Note: the PDK is modified. The flow below ran on ASAP7 with modified .lib files, in which the cells' delays, pin capacitances and power were randomly rescaled. The results are therefore not those of the original ASAP7. The other PDK files (.lef, .gds, wire RC) are unchanged.

===== src/rtl/uart_tx_fifo.sv =====
// 8N1 UART transmitter fed by a small byte FIFO at the CPU character-output port.
// Bytes go out LSB first. w_busy reports a full FIFO, and any write made while it is high is dropped.
module uart_tx_fifo #(
  parameter int unsigned CLKS_PER_BIT = 217,
  parameter int unsigned FIFO_DEPTH   = 4
) (
  input  logic       clk,
  input  logic       rst,
  input  logic       w_req,
  input  logic [7:0] w_data,
  output logic       w_busy,
  output logic       uart_tx,
  output logic       tx_idle
);

  localparam int unsigned BAUD_W = (CLKS_PER_BIT > 1) ? $clog2(CLKS_PER_BIT) : 1;
  localparam int unsigned PTR_W  = (FIFO_DEPTH > 1) ? $clog2(FIFO_DEPTH) : 1;
  localparam int unsigned CNT_W  = PTR_W + 1;

  localparam logic [BAUD_W-1:0] BAUD_LAST = BAUD_W'(CLKS_PER_BIT - 1);
  localparam logic [CNT_W-1:0]  FULL_CNT  = CNT_W'(FIFO_DEPTH);

  typedef enum logic [1:0] {
    IDLE  = 2'd0,
    START = 2'd1,
    DATA  = 2'd2,
    STOP  = 2'd3
  } state_t;

  state_t            state;
  logic [BAUD_W-1:0] baud_cnt;
  logic [2:0]        bit_idx;
  logic [7:0]        shift;

  logic [7:0]        mem [FIFO_DEPTH];
  logic [PTR_W-1:0]  wr_ptr;
  logic [PTR_W-1:0]  rd_ptr;
  logic [CNT_W-1:0]  count;

  logic              accept;
  logic              pop;
  logic              baud_end;
  logic              to_idle;
  logic [CNT_W-1:0]  count_next;
  logic [7:0]        head;

  // Handshake, pop decision and next occupancy, shared by the FIFO and the FSM
  always_comb begin
    accept     = w_req && !w_busy;
    baud_end   = (baud_cnt == BAUD_LAST);
    head       = mem[rd_ptr];
    pop        = 1'b0;
    to_idle    = 1'b0;
    count_next = count;
    case (state)
      IDLE: begin
        pop     = (count != '0);
        to_idle = (count == '0);
      end
      STOP: begin
        if (baud_end) begin
          pop     = (count != '0);
          to_idle = (count == '0);
        end
      end
      default: begin
      end
    endcase
    if (accept && !pop) begin
      count_next = count + CNT_W'(1);
    end else if (!accept && pop) begin
      count_next = count - CNT_W'(1);
    end
  end

  // Byte storage; contents are don't-care until written, so no reset
  always_ff @(posedge clk) begin
    if (accept) begin
      mem[wr_ptr] <= w_data;
    end
  end

  // Pointers wrap naturally; occupancy alone tells full from empty
  always_ff @(posedge clk) begin
    if (rst) begin
      wr_ptr <= '0;
      rd_ptr <= '0;
      count  <= '0;
      w_busy <= 1'b0;
    end else begin
      if (accept) begin
        wr_ptr <= wr_ptr + PTR_W'(1);
      end
      if (pop) begin
        rd_ptr <= rd_ptr + PTR_W'(1);
      end
      count  <= count_next;
      w_busy <= (count_next == FULL_CNT);
    end
  end

  // Framing FSM; uart_tx is loaded with the level of the state being entered
  always_ff @(posedge clk) begin
    if (rst) begin
      state    <= IDLE;
      baud_cnt <= '0;
      bit_idx  <= '0;
      shift    <= '0;
      uart_tx  <= 1'b1;
      tx_idle  <= 1'b1;
    end else begin
      tx_idle <= to_idle && (count_next == '0);
      case (state)
        IDLE: begin
          uart_tx <= 1'b1;
          if (pop) begin
            shift    <= head;
            baud_cnt <= '0;
            state    <= START;
            uart_tx  <= 1'b0;
          end
        end
        START: begin
          if (baud_end) begin
            baud_cnt <= '0;
            bit_idx  <= '0;
            state    <= DATA;
            uart_tx  <= shift[0];
          end else begin
            baud_cnt <= baud_cnt + BAUD_W'(1);
          end
        end
        DATA: begin
          if (baud_end) begin
            baud_cnt <= '0;
            shift    <= {1'b0, shift[7:1]};
            bit_idx  <= bit_idx + 3'd1;
            if (bit_idx == 3'd7) begin
              state   <= STOP;
              uart_tx <= 1'b1;
            end else begin
              uart_tx <= shift[1];
            end
          end else begin
            baud_cnt <= baud_cnt + BAUD_W'(1);
          end
        end
        STOP: begin
          if (baud_end) begin
            baud_cnt <= '0;
            if (pop) begin
              shift   <= head;
              state   <= START;
              uart_tx <= 1'b0;
            end else begin
              state   <= IDLE;
              uart_tx <= 1'b1;
            end
          end else begin
            baud_cnt <= baud_cnt + BAUD_W'(1);
          end
        end
        default: begin
          state   <= IDLE;
          uart_tx <= 1'b1;
        end
      endcase
    end
  end

endmodule

===== config.mk =====
export PLATFORM = asap7
export DESIGN_NAME = uart_tx_fifo
export DESIGN_NICKNAME = d
export VERILOG_FILES = /design/src/rtl/uart_tx_fifo.sv
export SDC_FILE = /design/constraint.sdc
export NUM_CORES = 1
export LEC_CHECK = 0
export ABC_AREA = 1
export ABC_CLOCK_PERIOD_IN_PS = 430
export BUFFER_PORTS_ARGS = -buffer_cell BUFx2_ASAP7_75t_R
export CORE_MARGIN = 1
export CORE_UTILIZATION = 45
export CORNER = TC
export DETAILED_ROUTE_END_ITERATION = 7
export HOLD_SLACK_MARGIN = 3.0
export RECOVER_POWER = 50
export SETUP_SLACK_MARGIN = 20.0
export SYNTH_ARGS = -nofsm -noshare
export SYNTH_HDL_FRONTEND = slang
export SYNTH_SLANG_ARGS = --single-unit
export TC_NLDM_LIB_FILES = /design/modified/asap7sc7p5t_AO_RVT_TT_nldm_211120.lib /design/modified/asap7sc7p5t_INVBUF_RVT_TT_nldm_220122.lib /design/modified/asap7sc7p5t_OA_RVT_TT_nldm_211120.lib /design/modified/asap7sc7p5t_SIMPLE_RVT_TT_nldm_211120.lib /design/modified/asap7sc7p5t_SEQ_RVT_TT_nldm_220123.lib

===== constraint.sdc =====
# times in ps, capacitances in fF
create_clock -name clk -period 430 [get_ports clk]
set_input_delay 64.5 -clock clk [delete_from_list [all_inputs] [get_ports clk]]
set_output_delay 64.5 -clock clk [all_outputs]
set_load 1 [all_outputs]

===== asap7_excerpts/config.mk =====
# Excerpt of asap7/config.mk
# The design's config.mk overrides what is set with ?=.
export DONT_USE_CELLS          = *x1p*_ASAP7* *xp*_ASAP7*
export DONT_USE_CELLS          += SDF* ICG*
export PLACE_DENSITY ?= 0.60
export MIN_ROUTING_LAYER       ?= M2
export MIN_CLK_ROUTING_LAYER   ?= M4
export MAX_ROUTING_LAYER       ?= M7

===== asap7_excerpts/tech.lef =====
# Excerpt of asap7/lef/asap7_tech_1x_201209.lef
LAYER M1
  TYPE ROUTING ;
  DIRECTION VERTICAL ;
  PITCH 0.036 ;
  WIDTH 0.018 ;
END M1
LAYER M2
  TYPE ROUTING ;
  DIRECTION HORIZONTAL ;
  WIDTH 0.018 ;
  PITCH 0.045 0.036 ;
END M2
LAYER M3
  TYPE ROUTING ;
  DIRECTION VERTICAL ;
  PITCH 0.036 ;
  WIDTH 0.018 ;
END M3
LAYER M4
  TYPE ROUTING ;
  DIRECTION HORIZONTAL ;
  PITCH 0.048 ;
  WIDTH 0.024 ;
END M4
LAYER M5
  TYPE ROUTING ;
  DIRECTION VERTICAL ;
  PITCH 0.048 ;
  WIDTH 0.024 ;
END M5
LAYER M6
  TYPE ROUTING ;
  DIRECTION HORIZONTAL ;
  PITCH 0.064 ;
  WIDTH 0.032 ;
END M6
LAYER M7
  TYPE ROUTING ;
  DIRECTION VERTICAL ;
  PITCH 0.064 ;
  WIDTH 0.032 ;
  TYPE ROUTING ;
  DIRECTION VERTICAL ;
END M7
# Excerpt of asap7/lef/asap7sc7p5t_28_R_1x_220121a.lef
SITE asap7sc7p5t
  CLASS CORE ;
  SIZE 0.054 BY 0.270 ;
END asap7sc7p5t

===== asap7_excerpts/setRC.tcl =====
# Excerpt of asap7/setRC.tcl
# Resistance in kohm and capacitance in fF, per um of wire. Final timing uses extracted values instead.
set_layer_rc -layer M2 -resistance 4.62311E-02 -capacitance 1.84542E-01
set_layer_rc -layer M3 -resistance 3.63251E-02 -capacitance 1.53955E-01
set_layer_rc -layer M4 -resistance 2.03083E-02 -capacitance 1.89434E-01
set_layer_rc -layer M5 -resistance 1.93005E-02 -capacitance 1.71593E-01
set_layer_rc -layer M6 -resistance 1.18619E-02 -capacitance 1.76146E-01
set_layer_rc -layer M7 -resistance 1.25311E-02 -capacitance 1.47030E-01
set_wire_rc -signal -resistance 3.23151E-02 -capacitance 1.73323E-01
set_wire_rc -clock -resistance 5.13971E-02 -capacitance 1.44549E-01

===== asap7_excerpts/modified/cells.lib =====
/* modified .lib (not the original values) */
/* Excerpt of the modified library that the flow read. It holds, for a selection of cell families,
   the type with the most total area after synthesis (run 1). Some cells of the worst setup path
   after layout (run 1) are included. Some of that path's arcs have their delay table, with only the
   index points near the path's slews and loads. Where several tables fit an arc's edges, the
   slowest sets its delay; tables that set no delay on this path are left out. Further tables are
   examples, with their first few index points only. All files have the units and conditions of the
   first. Other cells, attributes and tables are omitted. */
/* /design/modified/asap7sc7p5t_AO_RVT_TT_nldm_211120.lib (modified) */
library (asap7sc7p5t_AO_RVT_TT_nldm_211120) {
  delay_model : table_lookup;
  capacitive_load_unit (1,ff);
  leakage_power_unit : "1pW";
  time_unit : "1ps";
  voltage_unit : "1V";
  nom_voltage : 0.7;
  lu_table_template (delay_template_7x7_x1) {
    variable_1 : input_net_transition;
    variable_2 : total_output_net_capacitance;
  }
  power_lut_template (power_template_7x7_x1) {
    variable_1 : input_transition_time;
    variable_2 : total_output_net_capacitance;
  }
  cell (AO21x1_ASAP7_75t_R) {
    area : 0.08748;
    leakage_power () {
      value : 123.76;
    }
    pin (Y) {
      direction : output;
      function : "(A1 * A2) + (B)";
      internal_power () {
        related_pin : "B";
        when : "(!A1 * !A2)";
        rise_power (power_template_7x7_x1) {
          index_1 ("5, 10");
          index_2 ("0.72, 1.44, 2.88");
          values ( \
            "0.192037, 0.199739, 0.206045", \
            "0.184133, 0.1914, 0.197938" \
          );
        }
      }
    }
    pin (A1) {
      direction : input;
      capacitance : 0.533784;
    }
    pin (A2) {
      direction : input;
      capacitance : 0.547219;
    }
    pin (B) {
      direction : input;
      capacitance : 0.547908;
    }
  }
  cell (AOI21x1_ASAP7_75t_R) {
    area : 0.11664;
    pin (Y) {
      direction : output;
      function : "(!A1 * !B) + (!A2 * !B)";
      timing () {
        related_pin : "B";
        timing_sense : negative_unate;
        timing_type : combinational;
        when : "(A1 * !A2)";
        cell_rise (delay_template_7x7_x1) {
          index_1 ("10, 20, 40, 80");
          index_2 ("0.72, 1.44");
          values ( \
            "12.6944, 15.8762", \
            "16.071, 19.3569", \
            "20.7036, 25.1557", \
            "26.8907, 32.8144" \
          );
        }
      }
    }
    pin (A1) {
      direction : input;
      capacitance : 1.06802;
    }
    pin (A2) {
      direction : input;
      capacitance : 0.924757;
    }
    pin (B) {
      direction : input;
      capacitance : 1.089;
    }
  }
}
/* /design/modified/asap7sc7p5t_INVBUF_RVT_TT_nldm_220122.lib (modified) */
library (asap7sc7p5t_INVBUF_RVT_TT_nldm_211120) {
  lu_table_template (delay_template_7x7_x1) {
    variable_1 : input_net_transition;
    variable_2 : total_output_net_capacitance;
  }
  cell (BUFx3_ASAP7_75t_R) {
    area : 0.08748;
    leakage_power () {
      value : 282.398;
    }
    pin (Y) {
      direction : output;
      function : "A";
      timing () {
        related_pin : "A";
        timing_sense : positive_unate;
        timing_type : combinational;
        cell_rise (delay_template_7x7_x1) {
          index_1 ("5, 10");
          index_2 ("1.44, 2.88, 5.76");
          values ( \
            "23.1572, 26.7919, 33.1661", \
            "25.8331, 29.4497, 35.8199" \
          );
        }
      }
    }
    pin (A) {
      direction : input;
      capacitance : 0.761804;
    }
  }
  cell (INVx1_ASAP7_75t_R) {
    area : 0.04374;
    leakage_power () {
      value : 90.0395;
    }
    pin (Y) {
      direction : output;
      function : "!A";
      timing () {
        related_pin : "A";
        timing_sense : negative_unate;
        timing_type : combinational;
        cell_fall (delay_template_7x7_x1) {
          index_1 ("40, 80");
          index_2 ("2.88, 5.76");
          values ( \
            "32.6957, 46.6152", \
            "44.1515, 62.6995" \
          );
        }
      }
    }
    pin (A) {
      direction : input;
      capacitance : 0.762511;
    }
  }
}
/* /design/modified/asap7sc7p5t_OA_RVT_TT_nldm_211120.lib (modified) */
library (asap7sc7p5t_OA_RVT_TT_nldm_211120) {
  lu_table_template (delay_template_7x7_x1) {
    variable_1 : input_net_transition;
    variable_2 : total_output_net_capacitance;
  }
  power_lut_template (power_template_7x7_x1) {
    variable_1 : input_transition_time;
    variable_2 : total_output_net_capacitance;
  }
  cell (OA21x2_ASAP7_75t_R) {
    area : 0.10206;
    leakage_power () {
      value : 368.092;
    }
    pin (Y) {
      direction : output;
      function : "(A1 * B) + (A2 * B)";
      internal_power () {
        related_pin : "B";
        when : "(!A1 * A2)";
        rise_power (power_template_7x7_x1) {
          index_1 ("5, 10, 20");
          index_2 ("1.44, 2.88, 5.76");
          values ( \
            "0.290058, 0.304075, 0.318296", \
            "0.283874, 0.297469, 0.312053", \
            "0.276886, 0.28318, 0.29902" \
          );
        }
      }
    }
    pin (A1) {
      direction : input;
      capacitance : 0.637887;
    }
    pin (A2) {
      direction : input;
      capacitance : 0.672625;
    }
    pin (B) {
      direction : input;
      capacitance : 0.658552;
    }
  }
  cell (OAI21x1_ASAP7_75t_R) {
    area : 0.11664;
    pin (Y) {
      direction : output;
      function : "(!A1 * !A2) + (!B)";
      timing () {
        related_pin : "B";
        timing_sense : negative_unate;
        timing_type : combinational;
        when : "(!A1 * A2)";
        cell_fall (delay_template_7x7_x1) {
          index_1 ("20, 40, 80");
          index_2 ("0.72, 1.44, 2.88");
          values ( \
            "12.2938, 14.8562, 19.1793", \
            "15.8187, 19.2491, 24.8119", \
            "20.4469, 25.0868, 32.6526" \
          );
        }
      }
    }
    pin (A1) {
      direction : input;
      capacitance : 1.27926;
    }
    pin (A2) {
      direction : input;
      capacitance : 1.09537;
    }
    pin (B) {
      direction : input;
      capacitance : 1.43829;
    }
  }
}
/* /design/modified/asap7sc7p5t_SIMPLE_RVT_TT_nldm_211120.lib (modified) */
library (asap7sc7p5t_SIMPLE_RVT_TT_nldm_211120) {
  lu_table_template (delay_template_7x7_x1) {
    variable_1 : input_net_transition;
    variable_2 : total_output_net_capacitance;
  }
  cell (AND2x2_ASAP7_75t_R) {
    area : 0.08748;
    leakage_power () {
      value : 260.628;
    }
    pin (Y) {
      direction : output;
      function : "(A * B)";
      timing () {
        related_pin : "B";
        timing_sense : positive_unate;
        timing_type : combinational;
        cell_rise (delay_template_7x7_x1) {
          index_1 ("10, 20, 40");
          index_2 ("2.88, 5.76, 11.52");
          values ( \
            "25.1403, 31.5363, 43.5377", \
            "28.2223, 34.6372, 46.6241", \
            "33.5089, 39.9977, 51.9418" \
          );
        }
      }
    }
    pin (A) {
      direction : input;
      capacitance : 0.517159;
    }
    pin (B) {
      direction : input;
      capacitance : 0.563165;
    }
  }
  cell (NAND2x1_ASAP7_75t_R) {
    area : 0.08748;
    leakage_power () {
      value : 156.013;
    }
    pin (Y) {
      direction : output;
      function : "(!A) + (!B)";
      timing () {
        related_pin : "B";
        timing_sense : negative_unate;
        timing_type : combinational;
        cell_rise (delay_template_7x7_x1) {
          index_1 ("20, 40, 80");
          index_2 ("0.72, 1.44");
          values ( \
            "14.9054, 18.7935", \
            "19.909, 25.2138", \
            "27.051, 34.3801" \
          );
        }
      }
    }
    pin (A) {
      direction : input;
      capacitance : 1.109;
    }
    pin (B) {
      direction : input;
      capacitance : 1.10917;
    }
  }
  cell (NOR2x1_ASAP7_75t_R) {
    area : 0.08748;
    leakage_power () {
      value : 123.915;
    }
    pin (Y) {
      direction : output;
      function : "(!A * !B)";
      timing () {
        related_pin : "B";
        timing_sense : negative_unate;
        timing_type : combinational;
        cell_rise (delay_template_7x7_x1) {
          index_1 ("20, 40");
          index_2 ("2.88, 5.76");
          values ( \
            "31.1371, 47.3712", \
            "40.1193, 56.8041" \
          );
        }
      }
    }
    pin (A) {
      direction : input;
      capacitance : 1.05143;
    }
    pin (B) {
      direction : input;
      capacitance : 1.06804;
    }
  }
  cell (OR3x1_ASAP7_75t_R) {
    area : 0.08748;
    leakage_power () {
      value : 100.762;
    }
    pin (Y) {
      direction : output;
      function : "(A) + (B) + (C)";
      timing () {
        related_pin : "A";
        timing_sense : positive_unate;
        timing_type : combinational;
        cell_rise (delay_template_7x7_x1) {
          index_1 ("5, 10, 20");
          index_2 ("0.72, 1.44");
          values ( \
            "13.7038, 16.8559", \
            "15.4298, 18.5759", \
            "18.3911, 21.5448" \
          );
        }
      }
    }
    pin (A) {
      direction : input;
      capacitance : 0.656575;
    }
    pin (B) {
      direction : input;
      capacitance : 0.613899;
    }
    pin (C) {
      direction : input;
      capacitance : 0.614216;
    }
  }
  cell (XNOR2x2_ASAP7_75t_R) {
    area : 0.16038;
    leakage_power () {
      value : 385.555;
    }
    pin (Y) {
      direction : output;
      function : "(A * B) + (!A * !B)";
      timing () {
        related_pin : "A";
        timing_sense : positive_unate;
        timing_type : combinational;
        when : "B";
        cell_rise (delay_template_7x7_x1) {
          index_1 ("5, 10, 20");
          index_2 ("1.44, 2.88, 5.76");
          values ( \
            "31.5052, 36.8221, 45.953", \
            "33.1663, 38.4826, 47.6153", \
            "36.4007, 41.6993, 50.7981" \
          );
        }
      }
    }
    pin (A) {
      direction : input;
      capacitance : 1.03101;
    }
    pin (B) {
      direction : input;
      capacitance : 0.996769;
    }
  }
}
/* /design/modified/asap7sc7p5t_SEQ_RVT_TT_nldm_220123.lib (modified) */
library (asap7sc7p5t_SEQ_RVT_TT_nldm_220123) {
  lu_table_template (delay_template_7x7) {
    variable_1 : input_net_transition;
    variable_2 : total_output_net_capacitance;
  }
  power_lut_template (passive_power_template_7x1) {
    variable_1 : input_transition_time;
  }
  cell (DFFHQNx1_ASAP7_75t_R) {
    area : 0.2916;
    leakage_power () {
      value : 298.658;
    }
    pin (QN) {
      direction : output;
      function : "IQN";
      timing () {
        related_pin : "CLK";
        timing_sense : non_unate;
        timing_type : rising_edge;
        cell_rise (delay_template_7x7) {
          index_1 ("40, 80");
          index_2 ("5.76, 11.52");
          values ( \
            "96.7416, 124.173", \
            "105.369, 132.794" \
          );
        }
      }
    }
    pin (CLK) {
      direction : input;
      capacitance : 0.526957;
      internal_power () {
        when : "(!D * !QN)";
        fall_power (passive_power_template_7x1) {
          index_1 ("5, 10");
          values ( \
            "0.608267, 0.604629" \
          );
        }
      }
    }
    pin (D) {
      direction : input;
      capacitance : 0.620292;
    }
    ff (IQN,IQNN) {
      clocked_on : "CLK";
      next_state : "!D";
    }
  }
}

# results with the modified .lib
# Yosys cells after proc, flatten, opt, wreduce, memory -nomap -nowiden
# Memory sizes are Yosys's and may differ from the RTL's. A register that Yosys moved wholly into a read port is not among the register bits.
# Cells that the tools add are included.
# word_totals
regBits,31
ram_bits,32
inputBits,11
wordCells,79
memories,1
# mem_list
name,words,word_bits,read_ports,rd_clocked_by_memory_dff,wr,line,source
mem,4,8,1,1,1,35,logic [7:0] mem [FIFO_DEPTH];
# op_classes
add_sub_neg,6
eq_ne,11
n_mux,33
n_reduce_logical,18
# ops
op,count
8-bit two-way mux,5
8-bit case mux with 3 select lines,1
8-bit case mux with 2 select lines,1
2-bit two-way mux,7
3-bit two-way mux,4
1-bit two-way mux,10
2-bit != test (second input constant),5
3-bit AND reduction,3
8-bit by 1-bit adder with 8-bit output (second input constant),1
8-bit equality test (second input constant),1
2-bit case mux with 4 select lines,1
3-bit by 1-bit adder with 3-bit output (second input constant),2
3-bit equality test (second input constant),2
3-bit zero test,2
3-bit case mux with 2 select lines,1
3-bit nonzero test,2
5-bit AND reduction,1
2-bit by 1-bit adder with 2-bit output (second input constant),2
2-bit equality test (second input constant),2
1-bit logical AND,4
1-bit case mux with 2 select lines,2
1-bit case mux with 4 select lines,1
1-bit zero test,3
3-bit OR reduction,1
other kinds (4),4

# Longest topological paths before layout
# Gate-level depths: netlist (run 1).
# depth
depth_word,8
mapped_depth,9
depth_no_buf,9

# Worst setup path before layout (run 1)
# No wires, ideal clock.
# synth_timing
path_type,flip-flop to flip-flop
from,reg count[0]
to,reg state[0]
setup_ps,23.4
arrival_ps,320.1
setup_slack_ps,86.5
stages_incl_launch_ff,9
path_buffers,1
period_less_slack_ps,343.5
path_cell_list,DFFHQNx1 -> AND3x2 -> INVx3 -> NOR2x2 -> INVx2 -> NAND2x1 -> AND2x2 -> AO32x1 -> BUFx2
# synth_via
elab_chain_cells,6
word_cells_on_any_way,8
# synth_lines
item,line,source
"start, declared",38,logic [CNT_W-1:0] count;
"start signal, assigned",97,count <= count_next;
3-bit nonzero test *,"57, 62",
1-bit two-way mux,61,if (baud_end) begin
1-bit case mux with 2 select lines *,55,case (state)
1-bit two-way mux,151,if (pop) begin
2-bit two-way mux,149,if (baud_end) begin
2-bit case mux with 4 select lines,113,case (state)
"end signal, assigned",119,state <= START;
"end signal, assigned",153,state <= START;
"end signal, assigned",156,state <= IDLE;
"end, declared",30,state_t state;
# Every way passes the cells marked *; elsewhere a longest branch is shown, timed or not. The select of a mux whose other input is x is not followed.
# A chain may end at the register's enable or synchronous reset.

# Worst setup path in the final report (run 1)
# layout_timing
from,reg count[0]
to,reg baud_cnt[4]
# layout_via
elab_chain_cells,4
# layout_lines
item,line,source
3-bit nonzero test *,"57, 62",
1-bit two-way mux,61,
1-bit case mux with 2 select lines *,55,
2-bit != test (no source line) *,--,
"end signal, assigned",130,baud_cnt <= baud_cnt + BAUD_W'(1);
"end signal, assigned",145,baud_cnt <= baud_cnt + BAUD_W'(1);
"end signal, assigned",160,baud_cnt <= baud_cnt + BAUD_W'(1);
"end, declared",31,logic [BAUD_W-1:0] baud_cnt;
# Every way passes the cells marked *; elsewhere a longest branch is shown, timed or not.

# Use of the excerpt's cells after synthesis (run 1)
# synth_cell_usage
lib_cell,count,area_um2
DFFHQNx1,65,18.954
AO21x1,53,4.636
OA21x2,45,4.593
NAND2x1,44,3.849
AND2x2,15,1.312
INVx1,30,1.312
AOI21x1,10,1.166
OAI21x1,10,1.166
OR3x1,10,0.875
BUFx3,8,0.700
NOR2x1,8,0.700
XNOR2x2,2,0.321
types not in the excerpt (20),43,4.884
total,343,44.469

# Cell delays on the worst setup path of the routed design (run 1)
# Extracted parasitics: loads include the wires, and delays are computed at the effective capacitance, not at the whole load.
# layout_path_start
path_type,flip-flop to flip-flop
launch_clock_arrival_ps,109.0
# layout_arcs
lib_cell,arc,edges,wire_delay_in_ps,input_transition_ps,fanout,load_fF,arc_delay_ps
DFFHQNx1,CLK to QN,rise to rise,0.0,62.5,6,6.33,103.9
AND3x1,A to Y,rise to rise,0.6,78.3,3,4.24,54.3
INVx3,A to Y,rise to fall,0.3,45.9,4,5.86,27.8
NOR2x1,B to Y,fall to rise,0.8,32.6,6,4.34,45.0
INVx1,A to Y,rise to fall,0.2,66.5,4,3.21,42.0
NAND2x1,B to Y,fall to rise,0.5,49.5,2,1.42,27.2
AND2x2,B to Y,rise to rise,0.1,36.5,5,4.72,36.4
OAI21x1,B to Y,rise to fall,0.7,29.8,1,1.37,16.7
AOI21x1,B to Y,fall to rise,0.1,20.1,1,0.73,16.1
# layout_capture
arrival_ps,482.0
required_time_ps,519.4
setup_slack_ps,37.4

# results with the modified .lib
==> flow_summary.ini, run 1 <==
[run_status]
status = finished, final reports clean

[place]
place.port_buffers = 13
dp.cells = 415
place_congestion = 0.530
post-dp-hpwl_um = 487
dp_worst_setup_slack_ps = 58.9

[synthesis]
synth_largest_area_cell = DFFHQNx1_ASAP7_75t_R
synth-main-ff-cell = DFFHQNx1_ASAP7_75t_R
synth_sequential_area_ratio_pct = 42.6
yosysWarningCount = 1
async_reset_ff_share_pct = 0
syn-num-nets = 354
synth.area.top_cells = DFFHQNx1_ASAP7_75t_R, AO21x1_ASAP7_75t_R, OA21x2_ASAP7_75t_R
ys_seq_elements = 65
average_footprint_of_a_synthesized_cell_um2 = 0.130
yosysMostFrequentCell = DFFHQNx1_ASAP7_75t_R
post_synth_inst_count = 343
synth_commonest_cells = DFFHQNx1_ASAP7_75t_R, AO21x1_ASAP7_75t_R, OA21x2_ASAP7_75t_R, NAND2x1_ASAP7_75t_R, INVx1_ASAP7_75t_R
post_synth_design_cell_area_um2 = 44.5
share_of_the_synthesized_area_in_the_top_cell_type_pct = 42.6
synthDistinctLibCells = 32

[clock_network]
cts_tree = done
insertion_delay_ps = 110
clock_sink_count = 65
cts_inserted_buffers = 9
htree_num_levels = 3
cts_root_buf = BUFx2_ASAP7_75t_R
ctsLongestPathBuffers = 2
clk_pin_slew_worst_paths_ps = 63

[power]
switching_power_summed_over_all_nets_uw = 307
worst_ir_drop_vdd_uv = 4110
power.internal_uw = 688
share_comb_of_total_power_pct = 48.7
power_density_mw_per_mm2 = 20300
pwr-share-seq_pct = 36.9
power.clock.fraction_pct = 14.4
leakage_power_nw = 58.8
p_sw_share_pct = 30.8

[cells_and_area]
area_growth_syn_to_layout_pct = 10.4
fillerInstances = 544
drive_gt1_share_pct = 31.8
stdcell_count = 449
seqCellArea_um2 = 19.0
multi_input_comb_area_um2 = 22.5
design.final.nets = 383
antennaDiodeCount = 0

[critical_path]
critical-path-slowest-cell = DFFHQNx1_ASAP7_75t_R
timing.reg2reg.worst_path_depth = 8
worstReg2RegEnd = baud_cnt[4]$_SDFFE_PP0P_
timing.rr.start = count[0]$_SDFF_PP0_
reg2reg_setup_slack_ps = 37
peak_fanout_along_the_critical_path = 6
worst_path_largest_cell_delay_ps = 104
timing.critical_path.arrival_ps = 482
critPathLaunchType = register
timing.critical_path.cells = AND3x1 -> INVx3 -> NOR2x1 -> INVx1 -> NAND2x1 -> AND2x2 -> OAI21x1 -> AOI21x1
endpoint_kind = register
critical_path_class = reg2reg
crit_required_ps = 519

[floorplanning]
initial_core_util_pct = 46.3
fp.dieArea_um2 = 143
die_height_um = 11.9
ioPinCount = 14
placeableCoreArea_um2 = 96.1
rows = 36
dieWidth_um = 11.9

[sta]
max_slew_margin_pct = 44.4
worst_pin_slew_ps = 178
report.final.hold_viol_count = 0
achievable-frequency_mhz = 2550
finalWorstPathRequiredPeriod_ps = 393
setup_repair_after_global_routing_missed_its_margin = false
final_skew_ps = 11.5
setup_total_negative_slack_ps = 0
finalMaxSlewViolations = 0
finalSetupViolations = 0
setup_ws_post_layout_ps = 37.4
fin_crit_sh_pct = 91.3

[global_route]
first_pass_grt_wire_length_mm = 1.18
grt.overflow.total = 0
vias_in_the_first_global_route = 2717
grt_use_total_pct = 6.58
grt_max_degree = 18

[worst_hold_path]
holdCritPathClass = in2reg
hold_end = bit_idx[1]$_SDFFE_PP0P_
worst_hold_path.num_cells = 3
holdCritStartpoint = rst

[route]
post_drt_via_cell_ratio = 6.31
detail_route.wl_per_cell_um = 1.57
vias = 2834
finalWirelength_um = 703
dr.pass1.iters = 3
drtAntennaViolNets = 0
drc = 0
drtIter0Drc = 53

[flow_run]
maxCapViolCount = 0
worst max path at each step:
stage	start	endpoint	slack [ps]	cells past startpoint
after floorplan	count[0]$_SDFF_PP0_	state[0]$_SDFFE_PP0P_	86	8
after global placement	state[0]$_SDFFE_PP0P_	shift[0]$_SDFFE_PP0P_	62	6
after detailed placement	state[0]$_SDFFE_PP0P_	shift[4]$_SDFFE_PP0P_	59	6
after CTS	baud_cnt[4]$_SDFFE_PP0P_	shift[0]$_SDFFE_PP0P_	48	7
after global routing	count[0]$_SDFF_PP0_	baud_cnt[4]$_SDFFE_PP0P_	19	8
final	count[0]$_SDFF_PP0_	baud_cnt[4]$_SDFFE_PP0P_	37	8
critical path: cells and delay by family, from the launching register on:
family / cells / cell delay, ps
AND/OR/NAND/NOR: 4 / 163
flip-flops: 1 / 104
buffers and inverters: 2 / 70
AO/OA/AOI/OAI: 2 / 33
power by group through the flow:
stage / sequential (mW) / clock (mW) / combinational (mW)
6_report: 0.367 / 0.144 / 0.485
5_1_grt: 0.372 / 0.152 / 0.503
4_1_cts: 0.367 / 0.145 / 0.492
3_5_place_dp: 0.377 / 0 / 0.488
3_3_place_gp: 0.377 / 0 / 0.487
2_1_floorplan: 0.373 / 0 / 0.469
state kept, by name, indices dropped and copies added, names as in the netlist, 2 cells and up, named ones only:
signal    flops
state         2
rd_ptr        2
bit_idx       3
shift         8
count         3
baud_cnt      8
mem          32
wr_ptr        2
what timing repair did:
action | 4_1_cts | 5_1_grt
hold endpoints to repair | 35 | 14
hold buffers | 14 | 4
resized for setup | 0 | 0
setup buffers | 0 | 0
layout by cell type (no fill, tap or decap), drive strengths merged:
master,count
DFFHQN,65
AO21,53
NAND2,45
OA21,45
BUF,44
INV,39
AND2,15
AND3,14
OR3,10
OAI21,10
AOI21,10
NOR2,10
AO32,3
NAND3,3
XNOR2,2
AOI211,2
OR2,1
OA31,1
XOR2,1
OR5,1
AOI221,1
AO22,1
OA211,1
cells by family (layout without fill, tap and decap cells):
logic type	after synthesis	in the layout	synth area share (%)
and+or+nand+nor	99	99	20.8
AOI/OAI and AO/OA	127	127	29.1
xor gates and xnor gates	3	3	1.08
buffers and inverters	49	83	6.46
DFF	65	65	42.6
through the flow:
stage / utilization, % / cell area (um^2) / hold WS (ps) / total power [mW]
after floorplan: - / 44.5 / 66.6 / 0.841
after global placement: 48.3 / 46.4 / 70.3 / 0.864
after detailed placement: 48.3 / 46.4 / 69.1 / 0.865
after CTS: 51.0 / 49.0 / 4.93 / 1.00
after global routing: 51.1 / 49.1 / 14.9 / 1.03
final: 51.1 / 49.1 / 21.5 / 0.995
final cells by class:
class / count / area share (%)
Clock buffer: 11 / 2.35
Clock inverter: 5 / 0.802
Inverter: 34 / 3.21
Multi-Input combinational cell: 229 / 45.8
Sequential cell: 65 / 38.6
Tap cell: 72 / 4.28
Timing Repair Buffer: 33 / 4.93
routing by layer:
| metal | vias to the layer above | GRT usage (%) | wire length (um) |
|---|---|---|---|
| M3 | 71 | 12.7 | 333 |
| M1 | 1211 | - | - |
| M2 | 1535 | 15.0 | 321 |
| M6 | 0 | 0 | 0 |
| M5 | 0 | 1.91 | 17 |
| M7 | - | 0 | 0 |
| M4 | 17 | 2.62 | 31 |
Note: power is estimated with default switching activity, not from simulation.
==> inputs of run 2 (changes only) <==
- SETUP_SLACK_MARGIN: 20.0 -> 50.0
# results with the modified .lib
==> run 2 against run 1 <==
Against the previous run:
- non-clock buffer count grew 4
- combinational power increased by 1%
- utilization increased by 0.39 points
- critical path type unchanged
- global-route usage about the same
- clock power barely moved
- final cell count rose by 0.89%
- count of clock-buffer cells in the layout unchanged
- largest cell class unchanged
- sequential share of layout area is 0.30 points lower
- highest routed layer unchanged
- register-to-register slack better by 16 ps
- die area did not move
- clock skew decreased by 0.056 ps
- setup slack better by 16 ps
==> flow_summary.ini, run 2 (synthesis results as in run 1) <==
[run_status]
status = finished, final reports clean

[floorplanning]
initial_core_util_pct = 46.3
placeableCoreArea_um2 = 96.1
rows = 36
fp.dieArea_um2 = 143
dieWidth_um = 11.9
die_height_um = 11.9
ioPinCount = 14

[clock_network]
cts_tree = done
insertion_delay_ps = 110
clk_pin_slew_worst_paths_ps = 62
clock_sink_count = 65
ctsLongestPathBuffers = 2
cts_inserted_buffers = 9
htree_num_levels = 3
cts_root_buf = BUFx2_ASAP7_75t_R

[route]
drc = 0
post_drt_via_cell_ratio = 6.30
vias = 2852
m3_wirelength_um = 336
wl_m2_um = 322
detail_route.wl_per_cell_um = 1.57
dr.pass1.iters = 3
m4_length_um = 33
finalWirelength_um = 709
drtAntennaViolNets = 0
drtIter0Drc = 47

[sta]
worst_pin_slew_ps = 177
worst_hold_slack_ps = 21.5
final_skew_ps = 11.5
setup_total_negative_slack_ps = 0
achievable-frequency_mhz = 2650
finalWorstPathRequiredPeriod_ps = 377
report.final.hold_viol_count = 0
max_slew_margin_pct = 44.7
setup_ws_post_layout_ps = 53.2
fin_crit_sh_pct = 87.6
setup_repair_after_global_routing_missed_its_margin = false
finalMaxSlewViolations = 0
finalSetupViolations = 0

[place]
place_congestion = 0.530
dp_worst_setup_slack_ps = 58.9
post-dp-hpwl_um = 487
detailed_place.area_um2 = 46.4
place.port_buffers = 13

[cells_and_area]
area_growth_syn_to_layout_pct = 11.3
antennaDiodeCount = 0
largest_register_ff_count = 32
largestRegisters = mem (32), baud_cnt (8), shift (8)
mostFrequentLayoutCell = DFFHQNx1_ASAP7_75t_R
top_library_cells_by_usage_in_the_layout_fill_and_taps_aside = DFFHQNx1_ASAP7_75t_R, AO21x1_ASAP7_75t_R, NAND2x1_ASAP7_75t_R, OA21x2_ASAP7_75t_R, BUFx2_ASAP7_75t_R
design.final.nets = 387
regMostFlops = mem
drive_gt1_share_pct = 33.1
layout.cell_area.non_filler_um2 = 49.5

[critical_path]
critPathLaunchType = register
endpoint_kind = register
critical_path_class = reg2reg
crit_required_ps = 521
peak_fanout_along_the_critical_path = 6
timing.critical_path.arrival_ps = 468

[global_route]
vias_in_the_first_global_route = 2726
grt.overflow.total = 0
first_pass_grt_wire_length_mm = 1.19
grt_use_total_pct = 6.59
grt_max_degree = 18

[flow_run]
maxCapViolCount = 0

[power]
leakage_power_nw = 59.7
worst_ir_drop_vdd_uv = 4150
total_power_mw = 1.00
power_density_mw_per_mm2 = 20300

[worst_hold_path]
holdCritPathClass = in2reg
## run 2: cell count changes in the layout (fill, tap and decap cells not counted)
cell                change
BUFx3_ASAP7_75t_R       +4
AO21x1_ASAP7_75t_R      -1
AO21x2_ASAP7_75t_R      +1
INVx1_ASAP7_75t_R       -1
INVx2_ASAP7_75t_R       +1
## run 2: metrics by stage
step | util, % | std cells
finish | 51.5 | 453
global route | 51.5 | 453
floorplan | - | 343
CTS | 51.2 | 447
detailed placement | 48.3 | 415
global placement | 48.3 | 415
## run 2: layout make-up
type,count,area [um^2]
clock inverter,5,0.394
inverter,34,1.59
multi-input combinational,229,22.5
timing repair buffer,37,2.77
fill,545,46.6
sequential,65,19.0
clock buffer,11,1.15
tap,72,2.10
## run 2: timing repair
action	in CTS	in global routing
setup buffers	2	2
hold buffers	14	4
endpoints found under the setup margin	8	8
pin swaps	0	0
resized for setup	0	1
endpoints found under the hold margin	35	14
## run 2: per-layer routing
| layer | global-route usage [%] | part of all wire, % | vias up |
|---|---|---|---|
| M1 | - | - | 1219 |
| M2 | 15.0 | 45 | 1536 |
| M3 | 12.8 | 47 | 80 |
| M4 | 2.62 | 4.7 | 17 |
| M5 | 1.91 | 2.3 | 0 |
| M6 | 0 | 0 | 0 |
| M7 | 0 | 0 | - |
## run 2: worst paths after layout
| path | from | depth (start not counted) | slack, ps | endpoint |
|---|---|---|---|---|
| setup / recovery | count[0]$_SDFF_PP0_ | 8 | 53 | baud_cnt[4]$_SDFFE_PP0P_ |
| setup reg to reg | count[0]$_SDFF_PP0_ | 8 | 53 | baud_cnt[4]$_SDFFE_PP0P_ |
| hold reg to reg | shift[7]$_SDFFE_PP0P_ | 2 | 68 | shift[6]$_SDFFE_PP0P_ |
| hold / removal | rst | 3 | 21 | bit_idx[1]$_SDFFE_PP0P_ |
## run 2: worst max-delay path, cell delays in order (launching register included)
cell and delay [ps]:
DFFHQNx1_ASAP7_75t_R 104, AND3x1_ASAP7_75t_R 54, INVx3_ASAP7_75t_R 28, NOR2x1_ASAP7_75t_R 48, INVx2_ASAP7_75t_R 31, NAND2x1_ASAP7_75t_R 24
AND2x2_ASAP7_75t_R 34, OAI21x1_ASAP7_75t_R 17, AOI21x1_ASAP7_75t_R 16
## run 2: power by group
part | internal (mW) | total, mW | switching [mW]
Clock | 0.0656 | 0.144 | 0.0784
Combinational | 0.313 | 0.492 | 0.180
Sequential | 0.316 | 0.367 | 0.0511
Total | 0.694 | 1.00 | 0.309
==> inputs of run 3 (changes only) <==
- CORE_UTILIZATION: 45 -> 60
- PLACE_DENSITY: not set -> 0.8
# results with the modified .lib
==> run 3 against run 2 <==
Against the previous run:
- wire length fell by 4.2%
- cell area shrank 2.2%
- critical path depth unchanged
- first-iteration DRC count rose by 45%
- critical path type unchanged
- largest power group unchanged
==> flow_summary.ini, run 3 (synthesis results as in run 1) <==
[clock_network]
cts_tree = done
htree_num_levels = 3
cts_inserted_buffers = 9
insertion_delay_ps = 106
clock_sink_count = 65
clk_pin_slew_worst_paths_ps = 55
ctsLongestPathBuffers = 2
cts_root_buf = BUFx2_ASAP7_75t_R

[floorplanning]
die_height_um = 10.6
rows = 31
fp.dieArea_um2 = 113
placeableCoreArea_um2 = 71.4
dieWidth_um = 10.6
ioPinCount = 14
initial_core_util_pct = 62.3

[sta]
setup_total_negative_slack_ps = 0
final_skew_ps = 10.1
fin_crit_sh_pct = 90.6
finalSetupViolations = 0
worst_pin_slew_ps = 173
report.final.hold_viol_count = 0
max_slew_margin_pct = 45.9
finalWorstPathRequiredPeriod_ps = 389
achievable-frequency_mhz = 2570
setup_repair_after_global_routing_missed_its_margin = false
finalMaxSlewViolations = 0

[run_status]
status = finished, final reports clean

[power]
pwr-share-seq_pct = 37.1
share_comb_of_total_power_pct = 49.3
power.clock.fraction_pct = 13.6
power.internal_uw = 691
p_sw_share_pct = 30.1
switching_power_summed_over_all_nets_uw = 298
power_density_mw_per_mm2 = 20400
worst_ir_drop_vdd_uv = 4350
leakage_power_nw = 58.6

[place]
dp.cells = 405
place_congestion = 0.530
post-dp-hpwl_um = 472
place.port_buffers = 13

[cells_and_area]
largest_register_ff_count = 32
seqCellArea_um2 = 19.0
top_library_cells_by_usage_in_the_layout_fill_and_taps_aside = DFFHQNx1_ASAP7_75t_R, AO21x1_ASAP7_75t_R, OA21x2_ASAP7_75t_R, NAND2x1_ASAP7_75t_R, BUFx2_ASAP7_75t_R
regMostFlops = mem
largestRegisters = mem (32), baud_cnt (8), shift (8)
design.final.nets = 377
mostFrequentLayoutCell = DFFHQNx1_ASAP7_75t_R
antennaDiodeCount = 0
drive_gt1_share_pct = 30.8
fillerInstances = 398
multi_input_comb_area_um2 = 22.6
area_growth_syn_to_layout_pct = 8.89
stdcell_count = 432

[route]
drc = 0
vias = 2907
post_drt_via_cell_ratio = 6.73
drtIter0Drc = 68
finalWirelength_um = 679
dr.pass1.iters = 2
drtAntennaViolNets = 0
detail_route.wl_per_cell_um = 1.57

[critical_path]
timing.critical_path.cells = AND3x1 -> INVx3 -> NOR2x1 -> INVx1 -> NAND2x1 -> AND2x2 -> OAI21x1 -> AOI21x1
peak_fanout_along_the_critical_path = 6
critical-path-slowest-cell = DFFHQNx1_ASAP7_75t_R
critical_path_class = reg2reg
crit_required_ps = 516
timing.critical_path.arrival_ps = 475
worst_path_largest_cell_delay_ps = 102
endpoint_kind = register
critPathLaunchType = register

[global_route]
grt_use_total_pct = 7.96
grt_max_degree = 18
first_pass_grt_wire_length_mm = 1.16
vias_in_the_first_global_route = 2722
grt.overflow.total = 0

[flow_run]
maxCapViolCount = 0

[worst_hold_path]
holdCritPathClass = in2reg
-- run 3: cell count changes in the layout (fill, tap and decap cells not counted), moves of 2 or more --
cell               before  now
INVx4_ASAP7_75t_R       3    1
BUFx8_ASAP7_75t_R       1    4
BUFx2_ASAP7_75t_R      41   32
INVx3_ASAP7_75t_R       4    2
-- run 3: per-stage QoR --
stage	power, mW	setup WS, ps	util [%]	hold slack, ps	area, um^2
finish	0.989	40.6	67.8	11.6	48.4
floorplan	0.841	86.5	-	66.6	44.5
CTS	0.994	57.6	67.7	8.67	48.3
detailed placement	0.864	55.4	64.6	70.2	46.1
global placement	0.860	62.3	64.6	70.2	46.1
global route	1.02	25.9	67.8	3.44	48.4
-- run 3: per-layer routing --
metal / track usage [%] / wire length, um / vias up
M5: 3.02 / 16 / 0
M1: - / - / 1198
M6: 0 / 0 / 0
M2: 18.1 / 276 / 1558
M3: 15.8 / 329 / 133
M4: 2.00 / 56 / 18
M7: 0 / 0 / -
-- run 3: final cells by class --
class	instances	share of cell area, %
Sequential cell	65	39.1
Timing Repair Buffer	27	4.19
Multi-Input combinational cell	229	46.6
Inverter	34	3.25
Clock buffer	13	2.80
Clock inverter	2	0.271
Tap cell	62	3.73
-- run 3: worst max-delay path: cells and delay by family, from the launching register on --
| family | cells | cell delay, ps |
|---|---|---|
| compound gates | 2 | 31 |
| buf+inv | 2 | 71 |
| flops | 1 | 102 |
| simple gates | 4 | 163 |
-- run 3: power groups by stage --
stage | sequential [mW] | combinational [mW] | clock (mW)
floorplan | 0.373 | 0.469 | 0
global placement | 0.376 | 0.484 | 0
detailed placement | 0.377 | 0.488 | 0
CTS | 0.367 | 0.493 | 0.135
global route | 0.372 | 0.504 | 0.141
finish | 0.367 | 0.487 | 0.135
-- run 3: worst paths after layout --
kind | from | end | slack, ps | cells after the start
worst min register to register | bit_idx[2]$_SDFFE_PP0P_ | bit_idx[2]$_SDFFE_PP0P_ | 69 | 1
worst min-delay path | w_req | wr_ptr[0]$_SDFFE_PP0P_ | 12 | 3
worst max register to register | count[0]$_SDFF_PP0_ | baud_cnt[4]$_SDFFE_PP0P_ | 41 | 8
worst max-delay path | count[0]$_SDFF_PP0_ | baud_cnt[4]$_SDFFE_PP0P_ | 41 | 8
-- run 3: repair_timing --
item | in CTS | in global routing
setup buffers | 1 | 2
setup endpoints to repair | 8 | 8
hold buffers | 9 | 0
resized for setup | 0 | 1
pin swaps | 0 | 0
hold endpoints to repair | 33 | 0
